<file path="config.mk">
export PLATFORM = ihp-sg13g2
export DESIGN_NAME = coef_rle_packer
export DESIGN_NICKNAME = d
export VERILOG_FILES = /design/src/rtl/coef_rle_packer.sv
export SDC_FILE = /design/constraint.sdc
export NUM_CORES = 1
export LEC_CHECK = 0
export BUFFER_PORTS_ARGS = -buffer_cell sg13g2_buf_2
export CORE_MARGIN = 30
export CORE_UTILIZATION = 30
export DETAILED_ROUTE_END_ITERATION = 10
export PLACE_DENSITY_LB_ADDON = 0.2
export REMOVE_ABC_BUFFERS = 1
export SYNTH_ARGS = -nofsm -noshare
export SYNTH_HDL_FRONTEND = slang
export SYNTH_SLANG_ARGS = --single-unit
</file>
<file path="constraint.sdc">
create_clock -name clk -period 2.1 [get_ports clk]
set_clock_uncertainty 0.15 [all_clocks]
set_input_delay 0.42 -clock clk [delete_from_list [all_inputs] [get_ports clk]]
set_output_delay 0.42 -clock clk [all_outputs]
set_load 0.02 [all_outputs]
</file>
<file path="src/rtl/coef_rle_packer.sv">
// Zero-run-length packer for lifting-stage coefficients, feeding a 4-entry token FIFO.
// Optional statistics outputs are built when RLE_STATS_EN is defined.
module coef_rle_packer #(
    parameter int QSHIFT = 2
) (
    input  logic        clk,
    input  logic        rst,
    input  logic        in_valid,
    output logic        in_ready,
    input  logic [7:0]  in_coef,
    input  logic        in_is_h,
    input  logic        in_last,
    output logic        out_valid,
    input  logic        out_ready,
    output logic [15:0] out_data
`ifdef RLE_STATS_EN
    ,
    output logic [15:0] tok_count,
    output logic [15:0] zero_count
`endif
);

    typedef enum logic {S_IDLE, S_RUN} state_t;

    state_t           state, nxt_state;
    logic [7:0]       run_cnt, nxt_cnt;
    logic [15:0]      mem [4];
    logic [1:0]       rd_ptr, wr_ptr;
    logic [2:0]       fill;
    logic [2:0][15:0] tok;
    logic [1:0]       n_tok;
    logic             push, pop, h_zero;
    logic [8:0]       mag, qmag;
    logic [7:0]       q;

    assign pop       = out_valid & out_ready;
    assign push      = in_valid & in_ready;
    assign out_valid = (fill != 3'd0);
    assign out_data  = out_valid ? mem[rd_ptr] : 16'h0000;
    // A coefficient can emit up to 3 tokens, so accept only with 3 slots free after this pop.
    assign in_ready  = ((fill - {2'b00, pop}) <= 3'd1);

    // Magnitude kept in 9 bits so that -128 quantizes as +128 >> QSHIFT.
    always_comb begin
        mag  = in_coef[7] ? (9'd256 - {1'b0, in_coef}) : {1'b0, in_coef};
        qmag = mag >> QSHIFT;
        q    = in_coef[7] ? (8'd0 - qmag[7:0]) : qmag[7:0];
    end

    assign h_zero = in_is_h && (q == 8'd0);

    always_comb begin
        tok       = '0;
        n_tok     = 2'd0;
        nxt_cnt   = run_cnt;
        nxt_state = state;
        if (h_zero) begin
            if (state == S_RUN && run_cnt == 8'd254) begin
                tok[0]  = 16'h80FF;
                n_tok   = 2'd1;
                nxt_cnt = 8'd0;
            end else begin
                nxt_cnt = run_cnt + 8'd1;
            end
        end else begin
            if (state == S_RUN) begin
                tok[n_tok] = {2'b10, 6'd0, run_cnt};
                n_tok      = n_tok + 2'd1;
            end
            tok[n_tok] = in_is_h ? {2'b01, 6'd0, q} : {2'b00, 6'd0, in_coef};
            n_tok      = n_tok + 2'd1;
            nxt_cnt    = 8'd0;
        end
        if (in_last) begin
            if (nxt_cnt != 8'd0) begin
                tok[n_tok] = {2'b10, 6'd0, nxt_cnt};
                n_tok      = n_tok + 2'd1;
            end
            tok[n_tok] = 16'hC000;
            n_tok      = n_tok + 2'd1;
            nxt_cnt    = 8'd0;
        end
        nxt_state = (nxt_cnt != 8'd0) ? S_RUN : S_IDLE;
    end

    always_ff @(posedge clk or posedge rst) begin
        if (rst) begin
            state   <= S_IDLE;
            run_cnt <= 8'd0;
            rd_ptr  <= 2'd0;
            wr_ptr  <= 2'd0;
            fill    <= 3'd0;
            for (int i = 0; i < 4; i++) mem[i] <= 16'h0000;
        end else begin
            if (push) begin
                for (int i = 0; i < 3; i++)
                    if (2'(i) < n_tok) mem[wr_ptr + 2'(i)] <= tok[i];
                wr_ptr  <= wr_ptr + n_tok;
                state   <= nxt_state;
                run_cnt <= nxt_cnt;
            end
            if (pop) rd_ptr <= rd_ptr + 2'd1;
            fill <= fill + (push ? {1'b0, n_tok} : 3'd0) - {2'b00, pop};
        end
    end

`ifdef RLE_STATS_EN
    always_ff @(posedge clk or posedge rst) begin
        if (rst) begin
            tok_count  <= 16'd0;
            zero_count <= 16'd0;
        end else begin
            if (pop && tok_count != 16'hFFFF) tok_count <= tok_count + 16'd1;
            if (push && h_zero && zero_count != 16'hFFFF) zero_count <= zero_count + 16'd1;
        end
    end
`endif

endmodule
</file>
# Word-level counts from Yosys, hierarchy flattened

Index checks and enable logic that the tools add are counted.

Output and inout port bits: 18
Logic and storage cells: 110
Input bits: 14
Flip-flop bits (word level): 80

Muxes and demuxes: 49
Bitwise gates (word level): 9
Equal/unequal tests: 1
Reductions and logical operators: 12
$add $sub $neg: 13
Magnitude comparators: 17

Operators by type and width:

| cell                                                                 | number |
|---|---|
| 64-bit 2-to-1 mux                                                    | 5 |
| 16-bit 2-to-1 mux                                                    | 13 |
| 64-bit bitwise mux                                                   | 3 |
| 16-bit demux with 2-bit select                                       | 6 |
| 48-bit 2-to-1 mux                                                    | 3 |
| 48-bit bitwise mux                                                   | 2 |
| 42-bit bitwise AND                                                   | 1 |
| 42-bit NOT                                                           | 1 |
| 16-bit binary-select mux with 2-bit select                           | 1 |
| 32-bit 2-to-1 mux                                                    | 1 |
| 8-bit 2-to-1 mux                                                     | 4 |
| 8-bit nonzero test                                                   | 2 |
| 15-bit 2-to-1 mux                                                    | 1 |
| 3-bit >= comparator, second input constant                           | 4 |
| 2-bit 2-to-1 mux                                                     | 6 |
| 2-bit NOT with 3-bit output                                          | 4 |
| 2-bit by 1-bit adder with 2-bit output, second input constant        | 5 |
| 2-bit by 3-bit < comparator with 1-bit output, second input constant | 3 |
| 3-bit by 1-bit < comparator with 1-bit output, second input constant | 3 |
| 9-bit 2-to-1 mux                                                     | 1 |
| 9-bit by 8-bit subtractor with 9-bit output, first input constant    | 1 |
| 8-bit by 1-bit adder with 8-bit output, second input constant        | 1 |
| 8-bit equality test, second input constant                           | 1 |
| 1-bit logical AND                                                    | 8 |
| 14 further kinds                                                     | 21 |

# Depth between registers and ports, before layout

Gate-level depths: netlist of run 1.

Depth in word-level cells: 27
Depth in mapped cells: 13

# Worst setup path before layout of run 1

OpenSTA, ideal clock, no wires.

Path kind: in2reg
Start point: input port in_coef[7]
End point: register mem[48] in the netlist's numbering
Cell stages on the path: 13
Arrival time: 1.651 ns
Path slack: 0.172 ns
Library setup time: 0.127 ns
Cell sequence: buf_2 -> and2_1 -> buf_2 -> nand3b_1 -> buf_4 -> a21oi_1 -> o21ai_1 -> buf_4 -> and2_1 -> buf_4 -> or3_1 -> buf_2 -> o21ai_1

Longest elaborated chain between the ends: 25

Ends and longest elaborated chain:

| item                                                                                | RTL line | source |
|---|---|---|
| start: declaration                                                                  | 10       | `input logic [7:0] in_coef,` |
| 9-bit by 8-bit subtractor with 9-bit output                                         | 45       | `mag = in_coef[7] ? (9'd256 - {1'b0, in_coef}) : {1'b0, in_coef};` |
| 9-bit 2-to-1 mux                                                                    | 45       |  |
| 1-bit by 7-bit subtractor with 8-bit output                                         | 47       | `q = in_coef[7] ? (8'd0 - qmag[7:0]) : qmag[7:0];` |
| 8-bit 2-to-1 mux *                                                                  | 47       |  |
| 8-bit logical NOT                                                                   | 50       | `assign h_zero = in_is_h && (q == 8'd0);` |
| 1-bit logical AND                                                                   | 50       |  |
| 2-bit 2-to-1 mux / 8-bit 2-to-1 mux (equally long branches)                         | 57       | `if (h_zero) begin` |
| 2-bit by 1-bit adder with 2-bit output / 8-bit nonzero test (equally long branches) | 77, 75   |  |
| (+9 left out)                                                                       | --       |  |
| 64-bit bitwise mux                                                                  | 97       | `if (2'(i) < n_tok) mem[wr_ptr + 2'(i)] <= tok[i];` |
| 64-bit 2-to-1 mux                                                                   | 97       |  |
| 64-bit 2-to-1 mux                                                                   | 95       | `if (push) begin` |
| 64-bit bitwise mux                                                                  | 97       |  |
| 64-bit 2-to-1 mux                                                                   | 97       |  |
| 64-bit 2-to-1 mux                                                                   | 95       |  |
| 64-bit bitwise mux                                                                  | 97       |  |
| 64-bit 2-to-1 mux *                                                                 | 97       |  |
| end signal: indexed assignment                                                      | 97       |  |
| end: declaration                                                                    | 27       | `logic [15:0] mem [4];` |

Every way passes the cells marked *; elsewhere a longest branch is shown, timed or not. The select of a mux whose other input is x is not followed.
A chain may end at the register's enable or synchronous reset.

# Worst setup path in the final report of run 1

Start point: register run_cnt[1]
End point: register mem[30] in the netlist's numbering

Longest elaborated chain between the ends: 21

Ends and longest elaborated chain:

| item                                                                                            | RTL line | source |
|---|---|---|
| start: declaration                                                                              | 26       | `logic [7:0] run_cnt, nxt_cnt;` |
| start signal: assignment                                                                        | 100      | `run_cnt <= nxt_cnt;` |
| parallel branches: the longest is 20 deep, another holds 8-bit by 1-bit adder with 8-bit output | --       |  |
| 64-bit 2-to-1 mux *                                                                             | 97       |  |

Every way passes the cells marked *. The select of a mux whose other input is x is not followed.

==> out/metrics.yaml, run 1 <==
status:
  status: "finished, violations left"
  violations: "max-fanout violations"
logic_synthesis:
  ys_types: 33
  seq_area_frac_synth_pct: 40.4
  synth-warning-count: 1
  syn_inst: 649
  synth-seq-cells: 80
  synth_ff_type: "dfrbpq_1"
  synth.cell_area_um2: 9690
  avgSynthCellArea_um2: 14.9
global_routing:
  grtUsageTotal_pct: 5.48
  grt_max_degree: 17
  grt_pass1_wl_mm: 36.5
  grt_pass1_vias: 5325
  gr-total-overflow: 0
  antenna_found_initial: 0
timing:
  rsz0062_at_grt: "no"
  fin_crit_sh_pct: 92.1
  fin_crit_ps: 1930
  whs_ps: 120
  timing.setup.tns_ps: 0
  slew_headroom_pct: 80.8
  hold_viol: 0
  drv_fanout: 1
  finalSetupViolCount: 0
  fmax_mhz: 517
  drv_slew: 0
  max_slew.worst_pin.slew_ps: 480
  setup_ws_ps: 165
placement:
  post-dp-hpwl_mm: 18.5
  dp.cells: 731
  place_area_um2: 10300
  gp_congestion: 0.495
  place_ws_ps: -30.5
  placement.io_buffers: 31
finish:
  fillCellCount: 2085
  layout-drive-gt1-share_pct: 11.0
  fin_nets: 764
  area_delta_synth_final_pct: 14.4
  stdcell_count: 748
  diodes: 0
  final_cell_area_um2: 11100
setup_path:
  crit_path_start: "run_cnt[1]"
  end_kind: "register"
  crit_required_ps: 2100
  critPathMaxStageDelay_ps: 270
  cp_slowest_cell: "and4_1"
  crit-reg2reg-launch: "run_cnt[1]"
  critical_path.max_fanout: 8
  crit_type: "register to register"
  path_delay_family: "simple AND/OR/NAND/NOR gates"
  crit_buf_inv: 2
  cp_cell_sequence: "and4_1 -> nand3_1 -> a21oi_1 -> buf_2 -> o21ai_1 -> buf_1 -> and2_1 -> a221oi_1"
  crit_path_start_kind: "register"
  arrival_ps: 1930
clock_network:
  root_buffer: "buf_8"
  cts-buffers-inserted: 17
  numClockSinks: 80
  cts_setup_buffers: 0
  cts_tree: "done"
  ctsHoldBuffers: 0
  clkSlewWorstSetupHoldPaths_ps: 30
  clk_latency_ps: 300
  clockBufferDepth: 2
  htreeDepth: 4
drt:
  via_count: 5157
  drt_iter0_drc: 317
  drc: 0
  avgRoutedWirePerCell_um: 31.1
  firstDrtPassIters: 4
  ant_nets: 0
  viasPerCell: 6.89
  drt-total-wl_mm: 23.2
power:
  p_leak_nw: 1350
  intPower_mw: 4.74
  power_frac_comb_pct: 33.6
  swShare_pct: 28.8
  cellPowerDensity_nw_per_um2: 601
  seqPwrFrac_pct: 41.7
  clkPwrFrac_pct: 24.7
  ir_drop_mv: 7.92
  switching_power_mw: 1.92
worst_hold_path:
  hp-class: "register to register"
  min_from: "mem[25]"
floorplanning:
  initial_utilization_pct: 30.5
  die_y_um: 240
  die_w_um: 240
  n_tap_cell: 0
  core_area_um2: 31800
  fp-row-count: 47
  die_area_um2: 57500
  ios: 32
job:
  drv_cap: 0
[power groups by stage]
stage / registers, mW / logic [mW] / clock network (mW)
floorplan: 2.79 / 1.37 / 0
global placement: 2.79 / 2.25 / 0
detailed placement: 2.80 / 2.26 / 0
CTS: 2.78 / 2.27 / 1.67
global route: 2.81 / 2.49 / 1.74
finish: 2.78 / 2.24 / 1.65
[cells by family (layout without fill, tap and decap cells)]
family / after synthesis / in the layout / synth area share, %
and+or+nand+nor: 265 / 265 / 24.4
AOI/OAI and AO/OA: 176 / 176 / 18.7
buffers and inverters: 100 / 199 / 8.35
DFF: 80 / 80 / 40.4
muxes: 18 / 18 / 6.66
xor gates and xnor gates: 10 / 10 / 1.50
[sequential cells by signal, indices dropped and copies added, names as in the netlist]
signal   cells
mem         64
run_cnt      8
fill         3
rd_ptr       2
wr_ptr       2
state        1
[cell usage in the layout, fill, tap and decap left out, drive strengths merged, types with 5 or more instances in the layout]
| master | instances |
|---|---|
| buf | 174 |
| and4 | 5 |
| mux4 | 16 |
| xnor2 | 6 |
| and2 | 36 |
| nand2 | 61 |
| nor2b | 22 |
| a22oi | 11 |
| nand3 | 47 |
| nand2b | 13 |
| or2 | 9 |
| a21o | 19 |
| nor4 | 5 |
| o21ai | 75 |
| dfrbpq | 80 |
| a21oi | 48 |
| nor2 | 29 |
| inv | 25 |
| nor3 | 15 |
| nand4 | 12 |
| a221oi | 23 |
[synth_stat cells, drive strengths merged (13+ instances only)]
library cell	count	area share [%]
a21oi	48	4.5
nor2	29	2.2
nand2b	13	1.2
inv	25	1.4
nand2	61	4.6
a221oi	23	3.4
nand3	47	4.4
dfrbpq	80	40
mux4	16	6.3
a21o	19	2.5
nor3	15	1.5
o21ai	75	7.0
buf	75	6.9
nor2b	22	2.1
and2	36	3.4
[layout make-up]
| type | count | area (µm²) | area share [%] |
|---|---|---|---|
| flip-flops and latches | 80 | 3920 | 35.4 |
| repair buffers | 157 | 1310 | 11.8 |
| inverters | 25 | 136 | 1.23 |
| clock buffers | 17 | 749 | 6.76 |
| multi-input cells | 469 | 4970 | 44.8 |
[metrics by stage]
| stage | power, mW | util (%) |
|---|---|---|
| 2_1_floorplan | 4.16 | - |
| 3_3_place_gp | 5.04 | 32.5 |
| 3_5_place_dp | 5.06 | 32.5 |
| 4_1_cts | 6.73 | 34.9 |
| 5_1_grt | 7.04 | 34.9 |
| 6_report | 6.66 | 34.9 |
[final timing paths]
kind | end | slack (ps) | cells after the start
max | mem[30] | 170 | 8
min | mem[25] | 120 | 1
max reg2reg | mem[30] | 170 | 8
min reg2reg | mem[25] | 120 | 1
max in group asynchronous | mem[14] | 1030 | 4
min in group asynchronous | state | 430 | 3
[worst register-to-register path, stage by stage, from the launching register on]
cell and delay (ps):
dfrbpq_1 260, and4_1 270, nand3_1 140, a21oi_1 170
buf_2 140, o21ai_1 120, buf_1 180, and2_1 190
a221oi_1 180
[per-layer routing]
| metal | GRT usage (%) | up-vias | wire [µm] |
|---|---|---|---|
| Metal1 | - | 2562 | - |
| Metal2 | 12.8 | 2446 | 11400 |
| Metal3 | 9.29 | 149 | 10900 |
| Metal4 | 0.173 | 0 | 980 |
| Metal5 | 0 | - | 0 |
[what timing repair did]
action | 4_1_cts | 5_1_grt
endpoints found under the setup margin | 5 | 0
gates resized for setup | 1 | 0
hold endpoints to repair | 0 | 0
Note: power is estimated with default switching activity, not from simulation.
==> inputs of run 2 (changes only) <==
--- a/config.mk
+++ b/config.mk
@@ -7,5 +7,6 @@
 export LEC_CHECK = 0
+export ABC_AREA = 1
 export BUFFER_PORTS_ARGS = -buffer_cell sg13g2_buf_2
 export CORE_MARGIN = 30
-export CORE_UTILIZATION = 30
+export CORE_UTILIZATION = 40
 export DETAILED_ROUTE_END_ITERATION = 10
--- a/constraint.sdc
+++ b/constraint.sdc
@@ -4,2 +4,2 @@
 set_output_delay 0.42 -clock clk [all_outputs]
-set_load 0.02 [all_outputs]
+set_load 0.05 [all_outputs]
==> run 2 against run 1 <==
- the run still ends with max-fanout violations unresolved
- die area down 19%
- worst hold slack better by 5.1 ps
- via count grew 12%
- critical path depth grew 13
- first-iteration DRC count is 10% lower
- power rose by 19%
- non-clock buffer count is 49 higher
- cell count up 28%
- sequential cell count is the same
- clock power is essentially flat
- combinational power is 51% higher
- largest power group is now combinational logic
- highest routed layer is now Metal5
==> out/metrics.yaml, run 2 <==
power:
  ir_drop_mv: 18.4  # +130%
  cellPowerDensity_nw_per_um2: 647  # +7.7%
  p_leak_nw: 803  # -40%
placement:
  place_ws_ps: -236  # -206 ps
  gp_congestion: 0.508  # +2.5%
  place_area_um2: 11200  # +8.3%
  post-dp-hpwl_mm: 19.1  # +3.6%
  placement.io_buffers: 31  # unchanged
logic_synthesis:
  synthMostInstantiatedCell: "nand2_1"
  syn_inst: 770  # +19%
  seq_area_frac_synth_pct: 40.6  # +0.14 points
  synth.area.top_cells: "dfrbpq_1 41%, nand2_1 12%, o21ai_1 11%, a21oi_1 6.6%, nand3_1 6.5%"
  synth.cell_area_um2: 9660  # -0.36%
  synth_ff_type: "dfrbpq_1"
  ys_types: 29  # -12%
  synth_commonest_cells: "154 x nand2_1, 115 x o21ai_1, 92 x inv_1, 80 x dfrbpq_1, 70 x a21oi_1"
  synth_top_area_share_pct: 40.6  # +0.14 points
  yosysTopAreaCell: "dfrbpq_1"
  avgSynthCellArea_um2: 12.5  # -16%
  synth-warning-count: 1  # unchanged
  synth-seq-cells: 80  # unchanged
drt:
  ant_nets: 0  # unchanged
  metal3_length_mm: 11.2  # +3.4%
  drt-total-wl_mm: 24.1  # +3.7%
  via_count: 5795  # +12%
  avgRoutedWirePerCell_um: 25.3  # -19%
  viasPerCell: 6.07  # -12%
  metal2_length_mm: 11.5  # +1.3%
  drt_iter0_drc: 285  # -10%
  drc: 0  # unchanged
  wl_metal4_mm: 1.30  # +33%
  firstDrtPassIters: 5  # +1
floorplanning:
  ios: 32  # unchanged
  die_y_um: 215  # -10%
  fp-row-count: 41  # -13%
  initial_utilization_pct: 40.2  # +9.7 points
  n_tap_cell: 0  # unchanged
  die_area_um2: 46400  # -19%
  die_w_um: 215  # -10%
  core_area_um2: 24000  # -24%
finish:
  multi_input_area_um2: 4980  # about the same
  regArea_um2: 3920  # +0.14%
  largest-register: "mem"
  fin_nets: 970  # +27%
  layout_common_cells: "143 x nand2_1, 124 x buf_1, 115 x o21ai_1, 86 x inv_1, 77 x dfrbpq_1"
  reg.largest.list: "mem (64), run_cnt (8), fill (3)"
  layout-drive-gt1-share_pct: 18.8  # +7.8 points
  layout_commonest_cell: "nand2_1"
  diodes: 0  # unchanged
  largest_reg_flops: 64  # unchanged
  fillCellCount: 1455  # -30%
  final_cell_area_um2: 12300  # +11%
  area_delta_synth_final_pct: 27.1
timing:
  fin_crit_sh_pct: 96.3  # +4.2 points
  drv_fanout: 1  # unchanged
  max_slew.worst_pin.slew_ps: 333  # -148 ps
  setup_ws_ps: 77.3  # -88.2 ps
  hold_viol: 0  # unchanged
  fmax_mhz: 494  # -4.4%
  fin_crit_ps: 2020  # +88.2 ps
  drv_slew: 0  # unchanged
  slew_headroom_pct: 86.7  # +5.9 points
  finalSetupViolCount: 0  # unchanged
  rsz0062_at_grt: "yes"
clock_network:
  cts_tree: "done"
  cts-buffers-inserted: 17  # unchanged
  clkSlewWorstSetupHoldPaths_ps: 30  # about the same
  clockBufferDepth: 2  # unchanged
  htreeDepth: 4  # unchanged
  root_buffer: "buf_8"
  numClockSinks: 80  # unchanged
  clk_latency_ps: 300  # about the same
global_routing:
  gr-total-overflow: 0  # unchanged
  grtUsageTotal_pct: 6.98  # +1.5 points
  grt_pass1_vias: 5869  # +10%
  grt_max_degree: 17  # unchanged
  grt_pass1_wl_mm: 37.2  # +1.9%
  antenna_found_initial: 0  # unchanged
setup_path:
  cp_cell_sequence: "buf_16 -> nor2_2 -> buf_1 -> nand3_1 -> nand2_1 -> nand2_2 -> nand2_2 -> inv_2 -> nor2_2 -> nand2_2 -> nor2_2 -> buf_2 -> nor2_2 -> inv_1 -> nand3_1 -> nand3_1 -> nand2_2 -> inv_1 -> nand2_2 -> nand2_2 -> xor2_1"
  end_kind: "register"
  worst_path_most_repeated_cell: "nand2_2"
  cp_slowest_cell: "nand3_1"
  crit_path_start_kind: "primary input"
  arrival_ps: 2040  # +110 ps
  crit_type: "primary input to register"
  critPathMaxStageDelay_ps: 140  # -130 ps
  r2r_slack_ps: 160  # about the same
  crit_required_ps: 2110  # about the same
  critical_path.max_fanout: 8  # unchanged
job:
  drv_cap: 0  # unchanged
status:
  status: "finished, violations left"
  violations: "max-fanout violations"
worst_hold_path:
  hp-class: "register to register"
run 2: changes by cell type in the layout (fill, tap and decap cells not counted), moves of 22 or more:
cell / before / now
and2_1: 36 / 0
buf_1: 96 / 124
inv_1: 25 / 86
nand2_1: 60 / 143
nand2_2: 1 / 26
nand3_1: 47 / 69
o21ai_1: 75 / 115
run 2: final timing paths:
kind | from | endpoint | depth (start not counted)
setup / recovery | in_coef[0] | fill[1] | 21
max in group asynchronous | rst | mem[2] | 4
hold reg to reg | mem[11] | mem[11] | 1
setup reg to reg | run_cnt[3] | fill[1] | 14
min in group asynchronous | rst | mem[41] | 2
hold / removal | mem[11] | mem[11] | 1
run 2: layer usage:
layer	global-route usage [%]	vias up	share of wire [%]
Metal5	0	-	0.079
Metal4	0.182	2	5.4
Metal3	11.9	204	47
Metal2	16.2	2636	48
Metal1	-	2953	-
run 2: timing repair:
item,CTS,global route
setup buffers,0,9
hold buffers,0,0
resized for setup,0,63
endpoints found under the setup margin,0,83
run 2: critical path, delay by kind of cell:
family                    cells  cell delay (ps)
xor gates and xnor gates      1              100
buffers and inverters         6              450
and+or+nand+nor              14             1070
run 2: layout make-up:
| class | instances | area share [%] |
|---|---|---|
| Sequential cell | 80 | 32.0 |
| Timing Repair Buffer | 206 | 16.6 |
| Multi-Input combinational cell | 551 | 40.5 |
| Inverter | 100 | 4.79 |
| Clock buffer | 17 | 6.10 |
run 2: logic make-up (layout without fill, tap and decap cells):
logic type / after synthesis / after routing / share of synthesized area [%]
XOR/XNOR: 13 / 13 / 1.95
buffers and inverters: 139 / 323 / 9.36
AO/OA/AOI/OAI: 205 / 205 / 20.0
AND/OR/NAND/NOR: 333 / 333 / 28.1
flip-flops: 80 / 80 / 40.6
run 2: where the power goes:
| group | total [mW] | internal [mW] | switching [mW] |
|---|---|---|---|
| registers | 2.92 | 2.70 | 0.217 |
| clock network | 1.65 | 1.14 | 0.509 |
| logic | 3.38 | 1.24 | 2.13 |
| total | 7.94 | 5.08 | 2.86 |
run 2: through the flow:
step / cells / total power [mW] / util, % / hold slack (ps) / TNS, ps
2_1_floorplan: 731 / 4.79 / - / 104 / -22960
3_3_place_gp: 929 / 6.11 / 46.6 / 116 / -9420
3_5_place_dp: 929 / 6.16 / 46.6 / 118 / -11780
4_1_cts: 946 / 7.83 / 49.7 / 127 / 0
5_1_grt: 954 / 8.38 / 51.1 / 135 / -708
6_report: 954 / 7.94 / 51.1 / 125 / 0
